**src/rtl/mem_lsu.sv**
```systemverilog
// MEM-stage load/store unit: adapts RV32I byte/half/word accesses to a word-only data memory.
// Sub-word stores run as a stalled read followed by a merged write (RMW_WR).
module mem_lsu_lane #(
  parameter logic [1:0] LANE = 2'd0
) (
  input  logic [1:0]  i_addrLo,
  input  logic        i_half,
  input  logic [15:0] i_data,
  input  logic [7:0]  i_old,
  output logic [7:0]  o_byte
);
  logic w_hit;
  logic [7:0] w_new;

  assign w_hit  = i_half ? (i_addrLo[1] == LANE[1]) : (i_addrLo == LANE);
  // a halfword puts its low byte in even lanes and its high byte in odd lanes
  assign w_new  = (i_half && LANE[0]) ? i_data[15:8] : i_data[7:0];
  assign o_byte = w_hit ? w_new : i_old;
endmodule

module mem_lsu #(
  parameter int ADDR_W = 10
) (
  input  logic        i_clk,
  input  logic        i_reset_n,
  input  logic        i_valid,
  input  logic [1:0]  i_ctrlMEM,
  input  logic [2:0]  i_funct3,
  input  logic [31:0] i_addr,
  input  logic [31:0] i_storeData,
  output logic        o_stall,
  output logic [31:0] o_loadData,
  output logic        o_loadValid,
  output logic        o_fault,
  output logic [31:0] o_memAddr,
  output logic [31:0] o_memWriteData,
  output logic [1:0]  o_memCtrl,
  input  logic [31:0] i_memReadData
);
  localparam logic [0:0] S_IDLE   = 1'b0;
  localparam logic [0:0] S_RMW_WR = 1'b1;

  logic [0:0]  r_state;
  logic [31:2] r_addr;
  logic [31:0] r_wdata;
  logic [31:0] r_loadData;
  logic        r_loadValid;
  logic        r_fault;

  logic        w_active, w_f3ok, w_misal, w_oob, w_illegal;
  logic        w_fault, w_load, w_store, w_subw;
  logic [7:0]  w_byte;
  logic [15:0] w_half;
  logic [31:0] w_loadExt, w_merged;

  assign w_active  = (r_state == S_IDLE) && i_valid && (i_ctrlMEM != 2'b00);
  assign w_f3ok    = (i_funct3 == 3'd0) || (i_funct3 == 3'd1) || (i_funct3 == 3'd2) ||
                     (i_funct3 == 3'd4) || (i_funct3 == 3'd5);
  assign w_misal   = ((i_funct3[1:0] == 2'b01) && i_addr[0]) ||
                     ((i_funct3 == 3'd2) && (i_addr[1:0] != 2'b00));
  assign w_oob     = |i_addr[31:ADDR_W];
  // funct3[2] marks the unsigned variants, which have no store form
  assign w_illegal = (i_ctrlMEM == 2'b11) || !w_f3ok || (i_ctrlMEM[0] && i_funct3[2]) ||
                     w_misal || w_oob;
  assign w_fault   = w_active && w_illegal;
  assign w_load    = w_active && !w_illegal && i_ctrlMEM[1];
  assign w_store   = w_active && !w_illegal && i_ctrlMEM[0];
  assign w_subw    = w_store && (i_funct3 != 3'd2);

  assign w_byte = i_memReadData[{i_addr[1:0], 3'b000} +: 8];
  assign w_half = i_addr[1] ? i_memReadData[31:16] : i_memReadData[15:0];

  always_comb begin
    w_loadExt = i_memReadData;
    case (i_funct3)
      3'd0:    w_loadExt = {{24{w_byte[7]}}, w_byte};
      3'd1:    w_loadExt = {{16{w_half[15]}}, w_half};
      3'd4:    w_loadExt = {24'd0, w_byte};
      3'd5:    w_loadExt = {16'd0, w_half};
      default: w_loadExt = i_memReadData;
    endcase
  end

  for (genvar k = 0; k < 4; k++) begin : g_lane
    mem_lsu_lane #(.LANE(2'(k))) u_lane (
      .i_addrLo (i_addr[1:0]),
      .i_half   (i_funct3[0]),
      .i_data   (i_storeData[15:0]),
      .i_old    (i_memReadData[8*k +: 8]),
      .o_byte   (w_merged[8*k +: 8])
    );
  end

  always_comb begin
    o_memCtrl      = 2'b00;
    o_memAddr      = {i_addr[31:2], 2'b00};
    o_memWriteData = i_storeData;
    o_stall        = 1'b0;
    if (!i_reset_n) begin
      o_memCtrl = 2'b00;
    end else if (r_state == S_RMW_WR) begin
      o_memCtrl      = 2'b01;
      o_memAddr      = {r_addr, 2'b00};
      o_memWriteData = r_wdata;
    end else if (w_load || w_subw) begin
      o_memCtrl = 2'b10;
      o_stall   = w_subw;
    end else if (w_store) begin
      o_memCtrl = 2'b01;
    end
  end

  always_ff @(posedge i_clk) begin
    if (!i_reset_n) begin
      r_state     <= S_IDLE;
      r_loadData  <= 32'd0;
      r_loadValid <= 1'b0;
      r_fault     <= 1'b0;
    end else begin
      r_loadValid <= w_load;
      r_fault     <= w_fault;
      if (w_load) r_loadData <= w_loadExt;
      case (r_state)
        S_IDLE:   if (w_subw) r_state <= S_RMW_WR;
        default:  r_state <= S_IDLE;
      endcase
    end
  end

  // merge happens at the read edge, so only the finished word needs holding
  always_ff @(posedge i_clk) begin
    if (w_subw) begin
      r_addr  <= i_addr[31:2];
      r_wdata <= w_merged;
    end
  end

  assign o_loadData  = r_loadData;
  assign o_loadValid = r_loadValid;
  assign o_fault     = r_fault;
endmodule

```
**config.mk**
```make
export PLATFORM = ihp-sg13g2
export DESIGN_NAME = mem_lsu
export DESIGN_NICKNAME = d
export VERILOG_FILES = /design/src/rtl/mem_lsu.sv
export SDC_FILE = /design/constraint.sdc
export NUM_CORES = 1
export LEC_CHECK = 0
export ABC_AREA = 1
export BUFFER_PORTS_ARGS = -buffer_cell sg13g2_buf_2
export CAP_MARGIN = 20
export CORE_ASPECT_RATIO = 1.1
export CORE_MARGIN = 20
export CORE_UTILIZATION = 50
export CTS_BUF_LIST = sg13g2_buf_8 sg13g2_buf_16
export DETAILED_ROUTE_END_ITERATION = 10
export MAX_ROUTING_LAYER = Metal4
export PLACE_DENSITY_LB_ADDON = 0.2
export SKIP_CTS_REPAIR_TIMING = 1
export SYNTH_ARGS = -nofsm -noshare
export SYNTH_HDL_FRONTEND = slang
export SYNTH_HIERARCHICAL = 1
export SYNTH_SLANG_ARGS = --single-unit
```
**constraint.sdc**
```tcl
create_clock -name i_clk -period 1.4 [get_ports i_clk]
set_input_delay 0.21 -clock i_clk [delete_from_list [all_inputs] [get_ports i_clk]]
set_output_delay 0.21 -clock i_clk [all_outputs]
set_load 0.05 [all_outputs]
```
==> tab_implementation.tex <==
\begin{tabular}{lr}
\hline
Metric & Value \\
\hline
\multicolumn{2}{l}{\textbf{Placement}} \\
\quad Post-Place Cell Area & 0.0147 mm² \\
\quad IO Port Bufs & 202 \\
\quad Placement-stage worst setup slack & -0.128 ns \\
\quad Total half-perimeter wirelength after legalization and detailed placement & 24900 µm \\
\quad Placer Congestion & 0.759 \\
\multicolumn{2}{l}{\textbf{Critical path}} \\
\quad Worst setup endpoint & o\_memCtrl[1] \\
\quad Reg2Reg Depth & 9 \\
\quad Critical path's top delay family & buffers and inverters \\
\quad Stages on the worst setup path & 11 \\
\quad Endpoint kind of the worst setup timing path & output pin \\
\quad Crit path max fanout & 4 \\
\quad Cell breakdown of the critical path & buf\_2, inv\_1, nand2\_2, nand2\_2, nand3\_1, buf\_4, nor3\_2, nand3\_1, buf\_4, a21oi\_2, buf\_8 \\
\quad RR Endpoint & o\_loadData[27]\$\_SDFFE\_PN0P\_ \\
\quad Kind of critical path & in2out \\
\quad Critical Path Max Stage Delay & 0.11 ns \\
\quad Slowest-stage cell, CP & nand3\_1 \\
\quad Worst setup startpoint & i\_funct3[0] \\
\quad Buf+Inv Stages, Crit Path & 5 \\
\quad Worst Path Arrival & 1.18 ns \\
\quad Register-to-register setup slack & 0.20 ns \\
\quad CP Data Required Time & 1.19 ns \\
\quad Startpoint Class & input port \\
\quad Worst reg2reg startpoint & r\_state\$\_SDFF\_PP0\_ \\
\multicolumn{2}{l}{\textbf{Finish}} \\
\quad Area growth syn-to-layout & 40.4\% \\
\quad Proportion of layout cells with a drive suffix above 1 & 23.1\% \\
\quad Layout Utilization & 72.0\% \\
\quad Number of inserted diodes & 0 \\
\quad Post-route cell area & 0.0161 mm² \\
\quad Nets & 1402 \\
\multicolumn{2}{l}{\textbf{Clock network}} \\
\quad Clk Latency, worst-skew pair & 0.30 ns \\
\quad Master cell of the clock root buffer & buf\_8 \\
\quad Maximum clock path buffer count & 2 \\
\quad Max H-tree Level & 4 \\
\quad Inserted Clock Buffers & 17 \\
\quad Clock sink count & 97 \\
\quad Clk pin slew, worst setup/hold paths & 0.03 ns \\
\quad CTS tree & built \\
\multicolumn{2}{l}{\textbf{Synth}} \\
\quad Synthesized instance count & 893 \\
\quad Synth top area share & 41.5\% \\
\quad Most common library cells after synthesis & nand2\_1 (358), dfrbpq\_1 (97), inv\_1 (72) \\
\quad Sequential area share after synthesis & 41.5\% \\
\quad Most repeated cell in the gate-level netlist after synthesis & nand2\_1 \\
\quad Dominant cell type by area after synthesis & dfrbpq\_1 \\
\quad Yosys cell types & 26 \\
\quad Syn\_area\_per\_cell & 12.8 µm² \\
\quad Most used flip-flop cell after synthesis & dfrbpq\_1 \\
\quad Register bit total from synthesis & 97 \\
\quad Synth top area cells & dfrbpq\_1 (42\%), nand2\_1 (23\%), mux2\_1 (6.3\%), nor2\_1 (4.1\%), nand4\_1 (3.8\%) \\
\quad Synthesized area & 0.0114 mm² \\
\quad Yosys synthesis warning count & 7 \\
\multicolumn{2}{l}{\textbf{STA}} \\
\quad Worst-margin pin slew & 0.407 ns \\
\quad Final setup violation count & 0 \\
\quad Unrepaired setup endpoints after global routing & true \\
\quad Pins Over Slew Limit & 0 \\
\quad Final critical-path setup slack & 0.00788 ns \\
\quad Peak clock frequency supported by timing & 0.718 GHz \\
\quad Relative slew slack & 83.8\% \\
\quad Final hold viol count & 0 \\
\quad Number of max-fanout violations in the final report & 1 \\
\quad Portion of the clock cycle consumed by the worst path in the final layout & 99.4\% \\
\quad Post-route setup TNS & 0 ns \\
\quad Layout Skew & 0.00691 ns \\
\quad Shortest period the worst path allows & 1.39 ns \\
\multicolumn{2}{l}{\textbf{Die}} \\
\quad Initial Utilization & 51.3\% \\
\quad Die X-Extent & 184 µm \\
\quad Well-tap cell count & 0 \\
\quad Core area & 0.0223 mm² \\
\quad Overall die area & 0.0366 mm² \\
\quad Die Y & 199 µm \\
\quad Number of placement rows & 41 \\
\quad Boundary pin count & 205 \\
\multicolumn{2}{l}{\textbf{Detailed routing}} \\
\quad Antenna-violating nets left & 0 \\
\quad Routed Metal2 length & 15700 µm \\
\quad Total via count after detailed routing & 6653 \\
\quad Total DRC errors in the routed layout & 0 \\
\quad Average wire per cell in the routed design & 22.8 µm \\
\quad Final wirelength & 29900 µm \\
\quad Routed wl Metal4 & 1240 µm \\
\quad Length of routed Metal3 wiring & 12900 µm \\
\quad First-pass iteration count of the detailed router & 6 \\
\quad Drt via density & 5.07 \\
\quad DRC violation total after the first TritonRoute iteration & 402 \\
\multicolumn{2}{l}{\textbf{Global route}} \\
\quad Global-route usage over all layers & 14.9\% \\
\quad GR Metal2 Demand/Resource & 27.1\% \\
\quad Global-route wire length before repair & 44100 µm \\
\quad Via count of the first global-routing pass & 6632 \\
\quad Global-route layer with the greatest usage & Metal2 \\
\quad Global routing Metal3 resource utilization & 16.8\% \\
\quad Largest net degree at the start of global routing & 17 \\
\quad Initial antenna violation count & 0 \\
\quad Total overflow reported by the global router & 0 \\
\quad Metal4 layer usage reported by global route & 0.297\% \\
\multicolumn{2}{l}{\textbf{Pwr}} \\
\quad Maximum vdd ir drop & 0.0681 V \\
\quad Areal power density over the cells & 442 mW/mm² \\
\quad Static leakage & 496 nW \\
\multicolumn{2}{l}{\textbf{Run status}} \\
\quad Status & finished with violations \\
\quad Failing checks & fanout limit \\
\multicolumn{2}{l}{\textbf{Worst hold path}} \\
\quad Hold crit path type & in2reg \\
\multicolumn{2}{l}{\textbf{Flow run}} \\
\quad Max\_cap viols & 0 \\
\hline
\end{tabular}
[worst min-delay path, stage by stage]
cell and delay [ns]:
buf_2 0.06, nand4_1 0.04, nand2_1 0.04
[placed cells by master (no fill, tap or decap), types with 4 or more instances in the layout]
| cell type | synthesis | routed |
|---|---|---|
| buf_16 | 0 | 21 |
| dfrbpq_1 | 97 | 96 |
| nor3_1 | 5 | 4 |
| a22oi_1 | 8 | 8 |
| inv_1 | 72 | 84 |
| o21ai_1 | 40 | 40 |
| nand4_1 | 40 | 40 |
| buf_8 | 2 | 17 |
| nand3_1 | 32 | 32 |
| nor2_2 | 0 | 11 |
| nand2_1 | 358 | 352 |
| buf_2 | 9 | 192 |
| nor2_1 | 64 | 53 |
| and2_1 | 8 | 8 |
| buf_1 | 35 | 100 |
| mux2_1 | 40 | 40 |
| inv_2 | 6 | 9 |
| tiehi | 1 | 97 |
| a21oi_1 | 12 | 11 |
| nand2_2 | 4 | 10 |
| buf_4 | 10 | 32 |
| nor2b_1 | 41 | 40 |
[where the power goes]
group	switching (mW)	total (mW)	internal, mW
registers	0.000159	3.66	3.66
logic	0.528	0.834	0.305
clock network	0.874	2.62	1.74
[sequential cells by signal (all words and copies together) (netlist names)]
name,count
o_fault,1
o_loadData,32
o_loadValid,1
r_addr,30
r_state,1
r_wdata,32
[per-stage QoR]
stage	power, mW	std cells	hold WS, ns
final	7.11	1311	0.102
after global routing	7.33	1311	0.0923
after CTS	7.11	1299	0.0813
after detailed placement	4.48	1267	0.267
after global placement	4.47	1267	0.266
after floorplan	4.16	990	0.256
[final cells by class]
cell class | count | area (µm²)
Inverter | 80 | 463
Clock inverter | 15 | 81.6
Timing Repair Buffer | 345 | 3540
Fill cell | 1130 | 6240
Tie cell | 99 | 719
Clock buffer | 17 | 749
Sequential cell | 97 | 4750
Multi-Input combinational cell | 658 | 5770
[routing by layer]
layer	up-vias	share of wire (%)
Metal2	2866	53
Metal4	0	4.2
Metal3	177	43
Metal1	3610	-
Metal5	-	0
[how the worst min path moves through the flow]
stage / startpoint / to / slack, ns / cells past startpoint
finish: i_addr[8] / r_addr[8]$_DFFE_PP_ / 0.10 / 3
global route: i_addr[8] / r_addr[8]$_DFFE_PP_ / 0.09 / 3
CTS: i_addr[3] / r_addr[3]$_DFFE_PP_ / 0.08 / 3
detailed placement: r_addr[28]$_DFFE_PP_ / r_addr[28]$_DFFE_PP_ / 0.27 / 2
global placement: r_addr[28]$_DFFE_PP_ / r_addr[28]$_DFFE_PP_ / 0.27 / 2
floorplan: r_addr[10]$_DFFE_PP_ / r_addr[10]$_DFFE_PP_ / 0.26 / 2
[logic make-up after synthesis]
logic type	count (synthesis)	share of synthesized area [%]
and+or+nand+nor	558	38.5
AOI/OAI and AO/OA	60	4.88
muxes	40	6.34
DFF	97	41.5
buffers and inverters	136	8.61
other	2	0.127
Power figures use the tool's default switching activity.
